**config.mk**
```make
export PLATFORM = ihp-sg13g2
export DESIGN_NAME = piezo_sound_engine
export DESIGN_NICKNAME = d
export VERILOG_FILES = /design/src/rtl/piezo_sound_engine.sv
export SDC_FILE = /design/constraint.sdc
export NUM_CORES = 1
export LEC_CHECK = 0
export BUFFER_PORTS_ARGS = -buffer_cell sg13g2_buf_2
export CORE_MARGIN = 30
export CORE_UTILIZATION = 40
export DETAILED_ROUTE_END_ITERATION = 12
export PLACE_DENSITY_LB_ADDON = 0.3
export SLEW_MARGIN = 0
export SYNTH_ARGS = -nofsm -noshare
export SYNTH_HDL_FRONTEND = slang
export SYNTH_SLANG_ARGS = --single-unit
```
**constraint.sdc**
```tcl
create_clock -name clk -period 9.1 [get_ports clk]
set_input_delay 0.455 -clock clk [delete_from_list [all_inputs] [get_ports clk]]
set_output_delay 0.455 -clock clk [all_outputs]
set_load 0.02 [all_outputs]
```
**src/rtl/piezo_sound_engine.sv**
```systemverilog
// -----------------------------------------------------------------------------
// piezo_sound_engine
//
// Drives a piezo pin with an engine tone that follows rpm through a rate-limited
// glide. Event beep patterns requested over a req/ack handshake pre-empt that
// tone. Each square wave comes from an exact fractional toggle accumulator, so
// the average output frequency equals the requested frequency in Hz.
//
// Ports:
//   clk        in   1       system clock
//   rst        in   1       asynchronous, active-high reset
//   en         in   1       0 mutes the output (timing and glide keep running)
//   rpm        in   RPM_W   engine rpm, unsigned
//   evt_req    in   1       event request, held high until evt_ack
//   evt_hi     in   1       event tone select (0 = EVT_FREQ_LO, 1 = EVT_FREQ_HI)
//   evt_count  in   3       number of beeps, 0 treated as 1
//   evt_ack    out  1       one-cycle pulse when a request is accepted
//   evt_busy   out  1       high while an event pattern runs
//   cur_freq   out  FREQ_W  engine glide frequency in Hz
//   piezo_out  out  1       square-wave drive
// -----------------------------------------------------------------------------
module piezo_sound_engine #(
   parameter int INPUT_FREQ     = 50_000_000,
   parameter int FREQ_MIN       = 200,
   parameter int FREQ_MAX       = 2000,
   parameter int RPM_MAX        = 8000,
   parameter int RPM_W          = 14,
   parameter int FREQ_W         = 13,
   parameter int TICK_CLKS      = 50_000,
   parameter int SLEW_STEP      = 20,
   parameter int EVT_FREQ_LO    = 1000,
   parameter int EVT_FREQ_HI    = 4000,
   parameter int BEEP_ON_TICKS  = 100,
   parameter int BEEP_OFF_TICKS = 50
) (
   input  logic              clk,
   input  logic              rst,
   input  logic              en,
   input  logic [RPM_W-1:0]  rpm,
   input  logic              evt_req,
   input  logic              evt_hi,
   input  logic [2:0]        evt_count,
   output logic              evt_ack,
   output logic              evt_busy,
   output logic [FREQ_W-1:0] cur_freq,
   output logic              piezo_out
);

   // ---------------------------------------------------------------------------
   // Derived constants
   // ---------------------------------------------------------------------------
   localparam int ON_CLKS  = BEEP_ON_TICKS * TICK_CLKS;
   localparam int OFF_CLKS = BEEP_OFF_TICKS * TICK_CLKS;
   localparam int PH_MAX   = (ON_CLKS > OFF_CLKS) ? ON_CLKS : OFF_CLKS;
   localparam int PH_W     = (PH_MAX > 1) ? $clog2(PH_MAX) : 1;
   localparam int TICK_W   = (TICK_CLKS > 1) ? $clog2(TICK_CLKS) : 1;
   // Accumulator stays below INPUT_FREQ; one step adds at most 2*(2^FREQ_W - 1).
   localparam int ACC_W    = $clog2(INPUT_FREQ + 2 * (2 ** FREQ_W));
   localparam int PROD_W   = RPM_W + FREQ_W;

   localparam logic [RPM_W-1:0]  RPM_MAX_V = RPM_W'(RPM_MAX);
   localparam logic [FREQ_W-1:0] FMIN_V    = FREQ_W'(FREQ_MIN);
   localparam logic [FREQ_W-1:0] STEP_V    = FREQ_W'(SLEW_STEP);
   localparam logic [FREQ_W-1:0] EVT_LO_V  = FREQ_W'(EVT_FREQ_LO);
   localparam logic [FREQ_W-1:0] EVT_HI_V  = FREQ_W'(EVT_FREQ_HI);
   localparam logic [ACC_W-1:0]  IN_F_V    = ACC_W'(INPUT_FREQ);
   localparam logic [PH_W-1:0]   ON_LAST   = PH_W'(ON_CLKS - 1);
   localparam logic [PH_W-1:0]   OFF_LAST  = PH_W'(OFF_CLKS - 1);
   localparam logic [TICK_W-1:0] TICK_LAST = TICK_W'(TICK_CLKS - 1);

   localparam logic [1:0] S_IDLE = 2'd0;
   localparam logic [1:0] S_ON   = 2'd1;
   localparam logic [1:0] S_OFF  = 2'd2;

   // ---------------------------------------------------------------------------
   // Target frequency: linear map of the clamped rpm, registered
   // ---------------------------------------------------------------------------
   logic [RPM_W-1:0]  rpm_c;
   logic [PROD_W-1:0] scaled;
   logic [FREQ_W-1:0] target_nxt;
   logic [FREQ_W-1:0] target;

   // NOTE: every signal assigned in always_comb gets a value on every path, so
   // no latch can be inferred.
   always_comb begin
      rpm_c      = (rpm > RPM_MAX_V) ? RPM_MAX_V : rpm;
      scaled     = (PROD_W'(rpm_c) * PROD_W'(FREQ_MAX - FREQ_MIN)) / PROD_W'(RPM_MAX);
      target_nxt = FMIN_V + FREQ_W'(scaled);
   end

   // NOTE: sequential state uses non-blocking assignments, so every register
   // samples the values from before the clock edge.
   always_ff @(posedge clk or posedge rst) begin
      if (rst) target <= FMIN_V;
      else     target <= target_nxt;
   end

   // ---------------------------------------------------------------------------
   // Glide: free-running tick counter. The tone moves one step toward the
   // target on each wrap. The differences are formed in the safe direction, so
   // the step never overshoots and never overflows.
   // ---------------------------------------------------------------------------
   logic [TICK_W-1:0] tick_cnt;
   logic              tick;
   logic [FREQ_W-1:0] glide_nxt;

   assign tick = (tick_cnt == TICK_LAST);

   always_comb begin
      glide_nxt = cur_freq;
      if (cur_freq < target)
         glide_nxt = ((target - cur_freq) > STEP_V) ? cur_freq + STEP_V : target;
      else if (cur_freq > target)
         glide_nxt = ((cur_freq - target) > STEP_V) ? cur_freq - STEP_V : target;
   end

   always_ff @(posedge clk or posedge rst) begin
      if (rst) begin
         tick_cnt <= '0;
         cur_freq <= FMIN_V;
      end else begin
         tick_cnt <= tick ? '0 : tick_cnt + TICK_W'(1);
         if (tick) cur_freq <= glide_nxt;
      end
   end

   // ---------------------------------------------------------------------------
   // Event FSM: IDLE -> ON -> (OFF -> ON)* -> IDLE.
   // The phase timer restarts on every state entry.
   // ---------------------------------------------------------------------------
   logic [1:0]      state;
   logic [1:0]      state_nxt;
   logic [PH_W-1:0] ph_cnt;
   logic [2:0]      rem;
   logic            evt_hi_q;
   logic            state_chg;

   always_comb begin
      state_nxt = state;
      case (state)
         S_IDLE:  if (evt_req) state_nxt = S_ON;
         S_ON:    if (ph_cnt == ON_LAST) state_nxt = (rem == 3'd1) ? S_IDLE : S_OFF;
         S_OFF:   if (ph_cnt == OFF_LAST) state_nxt = S_ON;
         default: state_nxt = S_IDLE;
      endcase
   end

   assign state_chg = (state_nxt != state);
   assign evt_busy  = (state != S_IDLE);

   always_ff @(posedge clk or posedge rst) begin
      if (rst) begin
         state    <= S_IDLE;
         ph_cnt   <= '0;
         rem      <= 3'd0;
         evt_hi_q <= 1'b0;
         evt_ack  <= 1'b0;
      end else begin
         state   <= state_nxt;
         ph_cnt  <= state_chg ? '0 : ph_cnt + PH_W'(1);
         evt_ack <= (state == S_IDLE) && evt_req;
         if (state == S_IDLE && evt_req) begin
            rem      <= (evt_count == 3'd0) ? 3'd1 : evt_count;
            evt_hi_q <= evt_hi;
         end else if (state == S_ON && state_chg) begin
            rem <= rem - 3'd1;
         end
      end
   end

   // ---------------------------------------------------------------------------
   // Tone generator: Bresenham-style accumulator. Adding 2f each clock and
   // wrapping at INPUT_FREQ gives 2f toggles per second, so the average output
   // frequency is exactly f. A state change restarts the phase from zero so
   // the source switch is glitch-free. OFF and mute hold the pin low and
   // freeze the phase.
   // ---------------------------------------------------------------------------
   logic [FREQ_W-1:0] f_act;
   logic [ACC_W-1:0]  acc;
   logic [ACC_W-1:0]  acc_sum;

   always_comb begin
      f_act   = (state == S_ON) ? (evt_hi_q ? EVT_HI_V : EVT_LO_V) : cur_freq;
      acc_sum = acc + ACC_W'({f_act, 1'b0});
   end

   always_ff @(posedge clk or posedge rst) begin
      if (rst) begin
         acc       <= '0;
         piezo_out <= 1'b0;
      end else if (state_chg) begin
         acc       <= '0;
         piezo_out <= 1'b0;
      end else if (state == S_OFF || !en) begin
         piezo_out <= 1'b0;
      end else if (acc_sum >= IN_F_V) begin
         acc       <= acc_sum - IN_F_V;
         piezo_out <= ~piezo_out;
      end else begin
         acc <= acc_sum;
      end
   end

endmodule

```
# ---- Yosys cells after proc, flatten, opt, wreduce, memory -nomap -nowiden
# Cells that the tools add are included.
dict set report op_classes {
  n_eq_ne 8
  mux 23
  n_mul 1
  reduce_logical 11
  add_sub_neg 10
  bitwise_logic 1
  magnitude_cmp 6
  n_div 1
  n_shift 0
}
# op n
set op_table {}
lappend op_table {{26-bit two-way mux} 3}
lappend op_table {{13-bit two-way mux} 5}
lappend op_table {{25-bit by 13-bit divider with 27-bit output, second input constant} 1}
lappend op_table {{26-bit by 14-bit adder with 26-bit output} 1}
lappend op_table {{26-bit >= comparator, second input constant} 1}
lappend op_table {{13-bit by 5-bit greater-than comparator with 1-bit output, second input constant} 2}
lappend op_table {{13-bit subtractor} 2}
lappend op_table {{26-bit subtractor, second input constant} 1}
lappend op_table {{23-bit by 1-bit adder with 23-bit output, second input constant} 1}
lappend op_table {{23-bit by 22-bit == test with 1-bit output, second input constant} 1}
lappend op_table {{23-bit == test, second input constant} 1}
lappend op_table {{23-bit two-way mux} 1}
lappend op_table {{14-bit by 8-bit multiplier with 22-bit output, second input constant} 1}
lappend op_table {{16-bit by 1-bit adder with 16-bit output, second input constant} 1}
lappend op_table {{16-bit == test, second input constant} 1}
lappend op_table {{16-bit two-way mux} 1}
lappend op_table {{14-bit by 13-bit greater-than comparator with 1-bit output, second input constant} 1}
lappend op_table {{14-bit two-way mux} 1}
lappend op_table {{13-bit by 5-bit adder with 13-bit output, second input constant} 1}
lappend op_table {{8-bit by 13-bit adder with 13-bit output, first input constant} 1}
lappend op_table {{13-bit greater-than comparator} 1}
lappend op_table {{13-bit < comparator} 1}
lappend op_table {{13-bit by 5-bit subtractor with 13-bit output, second input constant} 1}
lappend op_table {{12-bit two-way mux} 1}
lappend op_table {{19 further kinds} 29}
dict set report totals {
  rom_bits 0
  latchBits 0
  mem_bits_rw 0
  in_bits 22
  n_memories 0
  word_cells 71
  regBits 99
}

# ---- Depth between registers and ports, before layout
# Gate-level depths: netlist of run 1.
dict set report logic_depth {
  depth_word 8
  depth_mapped 57
}

# ---- Worst setup path before layout of run 1
# OpenSTA, ideal clock, no wires.
dict set report synth_timing {
  path_kind {input to register}
  from {in rpm[13]}
  to {reg target[0]}
  path_stages 51
  arrival_time_ns 6.585
  n_path_buf 16
  required_time_ns 8.982
  setup_slack_ns 2.397
  cell_sequence {buf_4 -> or2_1 -> buf_2 -> mux2_1 -> a221oi_1 -> buf_2 -> xor2_1 -> nor4_1 -> a22oi_1 -> o21ai_1 -> mux2_1 -> a21oi_1 -> and4_1 -> buf_8 -> nand3_1 -> buf_4 -> and2_1 -> buf_4 -> [... 15 more ...] -> buf_4 -> mux2_1 -> buf_8 -> a221oi_1 -> or3_1 -> a22oi_1 -> or2_1 -> a221oi_1 -> nor3_2 -> or4_1 -> a221oi_1 -> buf_4 -> a21o_2 -> buf_8 -> mux2_1 -> xnor2_1 -> and4_1 -> mux2_1}
}
dict set report synth_between {
  elab_chain_cells 5
}
# element line_no
set synth_rtl {}
lappend synth_rtl {{start: declaration} 39} ;# input logic [RPM_W-1:0] rpm,
lappend synth_rtl {{14-bit by 13-bit greater-than comparator with 1-bit output} 86} ;# rpm_c = (rpm > RPM_MAX_V) ? RPM_MAX_V : rpm;
lappend synth_rtl {{14-bit two-way mux (*)} 86}
lappend synth_rtl {{14-bit by 8-bit multiplier with 22-bit output (*)} 87} ;# scaled = (PROD_W'(rpm_c) * PROD_W'(FREQ_MAX - FREQ_MIN)) / PROD_W'(RPM_MAX);
lappend synth_rtl {{25-bit by 13-bit divider with 27-bit output (*)} 87}
lappend synth_rtl {{named net scaled[0]} 79} ;# logic [PROD_W-1:0] scaled;
lappend synth_rtl {{8-bit by 13-bit adder with 13-bit output (*)} 88} ;# target_nxt = FMIN_V + FREQ_W'(scaled);
lappend synth_rtl {{end signal: assignment} 95} ;# else target <= target_nxt;
lappend synth_rtl {{end: declaration} 81} ;# logic [FREQ_W-1:0] target;
# The timed path passes the listed nets; every way through them passes the cells marked *.
# A chain may end at the register's enable or synchronous reset.

# ---- Worst setup path in the final report of run 1
dict set report layout_timing {
  from {in rpm[6]}
  to {reg target[0]}
}
# The elaborated chain is that of the path after synthesis.

==> results of run 1 <==
per-layer routing:
metal | global-route usage [%] | routed length, um | part of all wire, %
Metal5 | 0 | 40 | 0.094
Metal3 | 9.184 | 17730 | 42
Metal2 | 15.97 | 22450 | 53
Metal4 | 0.1389 | 2160 | 5.1
per-stage QoR:
step           area (sq um)  util, %  worst slack, ps  hold slack (ps)
2_1_floorplan         22460        -             2397            259.0
3_3_place_gp          20970    37.81            723.2            270.2
3_5_place_dp          20970    37.81            395.8            278.2
4_1_cts               21720    39.16            663.1            281.0
5_1_grt               21790    39.29            118.1            294.0
6_report              21790    39.29            833.8            280.2
cells by family after synthesis:
logic type / count (synthesis)
AO/OA/AOI/OAI: 449
XOR/XNOR: 154
buffers and inverters: 322
flip-flops: 96
multiplexers: 29
AND/OR/NAND/NOR: 814
sequential cells by signal (all words and copies together), names as in the netlist, 2 cells and up:
register  cells
ph_cnt       23
acc          25
rem           3
state         2
cur_freq     13
target       11
tick_cnt     16
power groups by stage:
stage          clock (W)  combinational (W)  sequential (W)
6_report        0.000389            0.00228        0.000718
4_1_cts         0.000394            0.00224        0.000718
3_3_place_gp           0            0.00222        0.000722
2_1_floorplan          0            0.00218        0.000696
5_1_grt         0.000410            0.00254        0.000724
3_5_place_dp           0            0.00224        0.000723
cell usage in the layout (no fill, tap or decap), drive strengths merged:
cell / instances
xor2: 43
inv: 73
nor4: 30
and2: 50
nand3: 71
mux2: 26
nor3: 69
nor2: 218
nand2b: 45
a221oi: 58
nand3b: 14
or3: 20
buf: 161
a21oi: 143
a21o: 65
a22oi: 42
nor2b: 34
or2: 30
and4: 15
nand2: 159
dfrbpq: 96
xnor2: 111
or4: 5
nand4: 29
o21ai: 141
and3: 25
mux4: 3
final cells by class:
cell class | instances | area (sq um) | share of cell area (%)
repair buffers | 144 | 1114 | 5.112
flip-flops and latches | 96 | 4703 | 21.58
clock buffers | 17 | 749.3 | 3.439
inverters | 73 | 413.7 | 1.898
multi-input cells | 1446 | 14810 | 67.97
worst max-delay path by stage:
stage                     startpoint  slack, ps             endpoint  cells past startpoint
after detailed placement      rpm[4]        400  target[0]$_DFF_PP0_                     39
final                         rpm[6]        830  target[0]$_DFF_PP0_                     39
after floorplan              rpm[13]       2400  target[0]$_DFF_PP0_                     51
after global routing          rpm[3]        120  target[0]$_DFF_PP0_                     39
after CTS                     rpm[4]        660  target[0]$_DFF_PP0_                     39
after global placement       rpm[13]        720  target[0]$_DFF_PP0_                     39
timing repair:
item | in CTS | in global routing
setup buffers | 0 | 10
resized for setup | 0 | 0
endpoints found under the setup margin | 0 | 4
==> flow_summary.yaml, run 1 <==
outcome:
  outcome: "finished with violations"
  violations: "max-fanout violations"
critical_path:
  cp_top_family: "compound AO/OA/AOI/OAI gates"
  slowest_stage: "a221oi_1"
  crit_buf_inv: 4
  critical_path_required_ps: 9270
  cp-start-kind: "input port"
  r2r_slack_ps: 4140
  worstPathArrival_ps: 8440
  cp_common_cell: "a221oi_1"
  r2r_cells: 36
  end_kind: "register"
  path_class: "in2reg"
  worst-path-max-fanout: 8
  r2r-end: "acc[10]$_DFFE_PP0P_"
  worstReg2RegStart: "cur_freq[0]$_DFFE_PP0P_"
  cp_slowest_stage_delay_ps: 420
layout:
  synthToLayoutAreaGrowth_pct: -2.997
  num-fill-cells: 3636
  num-nets-final: 1800
  instances_no_fill: 1776
  drive_gt1_share_pct: 5.236
  diodes: 0
logic_synthesis:
  synth_commonest_cells: "nor2_1 (208), nand2_1 (156), o21ai_1 (141)"
  synth.area.top_cells: "dfrbpq_1 (21%), xnor2_1 (7.2%), nor2_1 (6.7%), o21ai_1 (5.7%), a21oi_1 (5.7%)"
  ys_types: 41
  synthFlopType: "dfrbpq_1"
  synth_nets: 1886
  yosysSeqAreaShare_pct: 20.94
  yosys.area.top_type_share_pct: 20.94
  synthMuxAreaShare_pct: 2.609
  netlist_area_sq_mm: 0.02246
  synth_top_cell_by_area: "dfrbpq_1"
  synth_comb_area_leader: "simple AND/OR/NAND/NOR gates"
  yosys_register_bits: 96
  yosys.area_share.xor_xnor_pct: 9.951
  synthCells: 1864
  yosys.area_share.simple_pct: 32.36
  syn_area_per_cell_sq_um: 12.05
  synth-warning-count: 1
  yosysMostFrequentCell: "nor2_1"
  synth-compound-area-share_pct: 21.01
sta:
  final.setup_skew_ps: 5.854
  relSlewSlack_pct: 79.79
  slew_viol_final: 0
  fin_crit_ps: 8266
  worstMarginPinSlew_ps: 506.7
  drv_fanout: 1
  rsz0062_at_grt: "false"
  fmax_mhz: 121.0
  fin_crit_sh_pct: 90.84
  setup_violations: 0
  fin_tns_setup_ps: 0
  hold_violations: 0
floorplanning:
  pin_count: 38
  die_h_um: 297.0
  fp.coreArea_sq_mm: 0.05546
  num_tap_cells: 0
  start_util_pct: 40.51
  row_count: 62
  dieArea_sq_mm: 0.08820
  die_w_um: 297.0
worst_hold_path:
  hp-class: "reg2reg"
  holdPathEnd: "tick_cnt[3]$_DFF_PP0_"
  holdPathStages: 1
  worstHoldStart: "tick_cnt[3]$_DFF_PP0_"
global_routing:
  antenna_found_initial: 0
  grt_pass1_wl_mm: 69.00
  grt.total_usage_pct: 6.148
  overflow: 0
  grt_pass1_vias: 11390
  grt_max_degree: 17
power_and_ir_drop:
  total_power_w: 0.003391
  p_seq_share_pct: 21.2
  power.density_mw_per_mm2: 155.6
  combPwrFrac_pct: 67.3
  p_clk_share_pct: 11.5
  p_switching_w: 0.001540
  internal_power_w: 0.001849
  p_leak_nw: 2178
  switching_share_pct: 45.42
  ir_worst_vdd_v: 0.003576
clock_tree:
  cts_hold_buffers: 0
  path_clk_slew_ps: 30
  cts_tree: "done"
  cts_root_buf: "buf_8"
  numCtsBuffers: 17
  clockBufferDepth: 2
  htreeDepth: 4
  clk_latency_ps: 300
  cts.sinks: 96
routing:
  wl_per_cell_um: 23.86
  via_per_inst: 6.810
  num_vias: 12100
  postRouteWirelength_mm: 42.38
  drt_pass1_iterations: 4
  drt_iter0_markers: 735
  drc_errors: 0
  drtAntennaViolNets: 0
flow_run:
  drv_cap: 0
placement:
  dp_hpwl_mm: 34.48
  portBuffers: 37
  dp_cells: 1749
  gp_congestion: 0.4970
Note: power is estimated with default switching activity, not from simulation.
==> inputs of run 2 (changes only) <==
==> constraint.sdc (replaced) <==
create_clock -name clk -period 8 [get_ports clk]
set_input_delay 0.4 -clock clk [delete_from_list [all_inputs] [get_ports clk]]
set_output_delay 0.4 -clock clk [all_outputs]
set_load 0.02 [all_outputs]
==> flow_summary.yaml, run 2 (synthesized netlist as in run 1, its figures left out) <==
routing:
  drtAntennaViolNets: 0
  num_vias: 12440
  wl_per_cell_um: 23.83
  wl_metal3_mm: 17.94
  via_per_inst: 6.944
  drt_pass1_iterations: 5
  drt_iter0_markers: 789
  drc_errors: 0
  postRouteWirelength_mm: 42.68
  metal4_length_mm: 2.331
  wl_metal2_mm: 22.36
  highest_layer: "Metal5"
layout:
  drive_gt1_share_pct: 5.416
  layout_common_cells: "nor2_1 (208), nand2_1 (156), o21ai_1 (141)"
  num-fill-cells: 3614
  instances_no_fill: 1791
  largest_register: "acc"
  synthToLayoutAreaGrowth_pct: -2.439
  reg_top3: "acc (25), ph_cnt (23), tick_cnt (16)"
  largest_reg_flops: 25
  layout_commonest_cell: "nor2_1"
  num-nets-final: 1815
  diodes: 0
placement:
  dp_cells: 1765
  portBuffers: 37
  dp_hpwl_mm: 34.52
  gp_congestion: 0.5056
  place_ws_ps: 179.5
clock_tree:
  numCtsBuffers: 17
  cts.sinks: 96
  cts_tree: "done"
  path_clk_slew_ps: 30
  htreeDepth: 4
  cts_hold_buffers: 0
  cts_root_buf: "buf_8"
  clk_latency_ps: 300
  clockBufferDepth: 2
power_and_ir_drop:
  ir_worst_vdd_v: 0.009705
  internal_power_w: 0.002128
  p_seq_share_pct: 21.0
  power.density_mw_per_mm2: 177.5
  combPwrFrac_pct: 67.6
  p_clk_share_pct: 11.4
  switching_share_pct: 45.22
  p_leak_nw: 2176
  p_switching_w: 0.001759
  total_power_w: 0.003889
floorplanning:
  row_count: 62
  num_tap_cells: 0
  start_util_pct: 40.51
  dieArea_sq_mm: 0.08820
  die_w_um: 297.0
  fp.coreArea_sq_mm: 0.05546
  pin_count: 38
  die_h_um: 297.0
sta:
  final.setup_skew_ps: 5.339
  drv_fanout: 1
  setup_ws_ps: 659.2
  setup_violations: 0
  relSlewSlack_pct: 83.00
  fmax_mhz: 136.2
  fin_crit_sh_pct: 91.76
  holdWs_ps: 279.4
  hold_violations: 0
  worstMarginPinSlew_ps: 426.2
  fin_crit_ps: 7341
  slew_viol_final: 0
outcome:
  outcome: "finished with violations"
  violations: "max-fanout violations"
worst_hold_path:
  hp-class: "reg2reg"
critical_path:
  cp-start-kind: "input port"
  slowest_stage: "a221oi_1"
  worst-path-max-fanout: 8
  critical_path_required_ps: 8180
  cp_slowest_stage_delay_ps: 340
  end_kind: "register"
  path_class: "in2reg"
  crit_buf_inv: 7
  worstPathArrival_ps: 7520
  cp_top_family: "simple AND/OR/NAND/NOR gates"
  cp_common_cell: "buf_1"
global_routing:
  overflow: 0
  grt.total_usage_pct: 6.232
  grt_max_degree: 17
  antenna_found_initial: 0
  grt_pass1_wl_mm: 70.17
  grt_pass1_vias: 11730
flow_run:
  drv_cap: 0
[run 2: worst reg2reg max path: cells and delay by family, from the launching register on]
| family | cells | stage delay, ps |
|---|---|---|
| DFF | 1 | 260 |
| buffers and inverters | 1 | 180 |
| and+or+nand+nor | 14 | 1720 |
| AOI/OAI and AO/OA | 19 | 2590 |
| xor gates and xnor gates | 2 | 210 |
[run 2: cell type report]
cell class	count	area (sq um)	share of cell area (%)
Multi-Input combinational cell	1446	14820	67.64
Sequential cell	96	4703	21.46
Timing Repair Buffer	159	1227	5.596
Clock buffer	17	749.3	3.419
Inverter	73	413.7	1.888
[run 2: repair_timing]
action	4_1_cts	5_1_grt
setup endpoints to repair	0	4
setup buffers	0	9
gates resized for setup	0	2
[run 2: path summary, 6_finish.rpt]
path                                          from  slack (ps)                      to  cells after the start
setup reg to reg           cur_freq[0]$_DFFE_PP0P_        2890     acc[10]$_DFFE_PP0P_                     36
setup / recovery                            rpm[3]         660     target[0]$_DFF_PP0_                     41
max in group asynchronous                      rst        6400     acc[15]$_DFFE_PP0P_                      7
min in group asynchronous                      rst         390  tick_cnt[13]$_DFF_PP0_                      2
hold reg to reg              tick_cnt[0]$_DFF_PP0_         280   tick_cnt[0]$_DFF_PP0_                      1
hold / removal               tick_cnt[0]$_DFF_PP0_         280   tick_cnt[0]$_DFF_PP0_                      1
[run 2: metal layers]
layer	track usage [%]	vias up
Metal1	-	6258
Metal2	16.35	5708
Metal3	9.219	462
Metal4	0.09581	9
Metal5	0	-
[run 2: through the flow]
step | utilization [%] | cell area (sq um) | setup TNS (ps)
after global routing | 39.52 | 21920 | -8.251
after detailed placement | 38.02 | 21080 | 0
after CTS | 39.37 | 21830 | 0
final | 39.52 | 21920 | 0
after floorplan | - | 22460 | 0
after global placement | 38.02 | 21080 | 0
[run 2: power by group through the flow]
stage	clock network (W)	registers (W)	logic (W)
after floorplan	0	0.000792	0.00247
after global placement	0	0.000821	0.00255
after detailed placement	0	0.000823	0.00257
after CTS	0.000453	0.000817	0.00257
after global routing	0.000472	0.000823	0.00293
final	0.000445	0.000817	0.00263
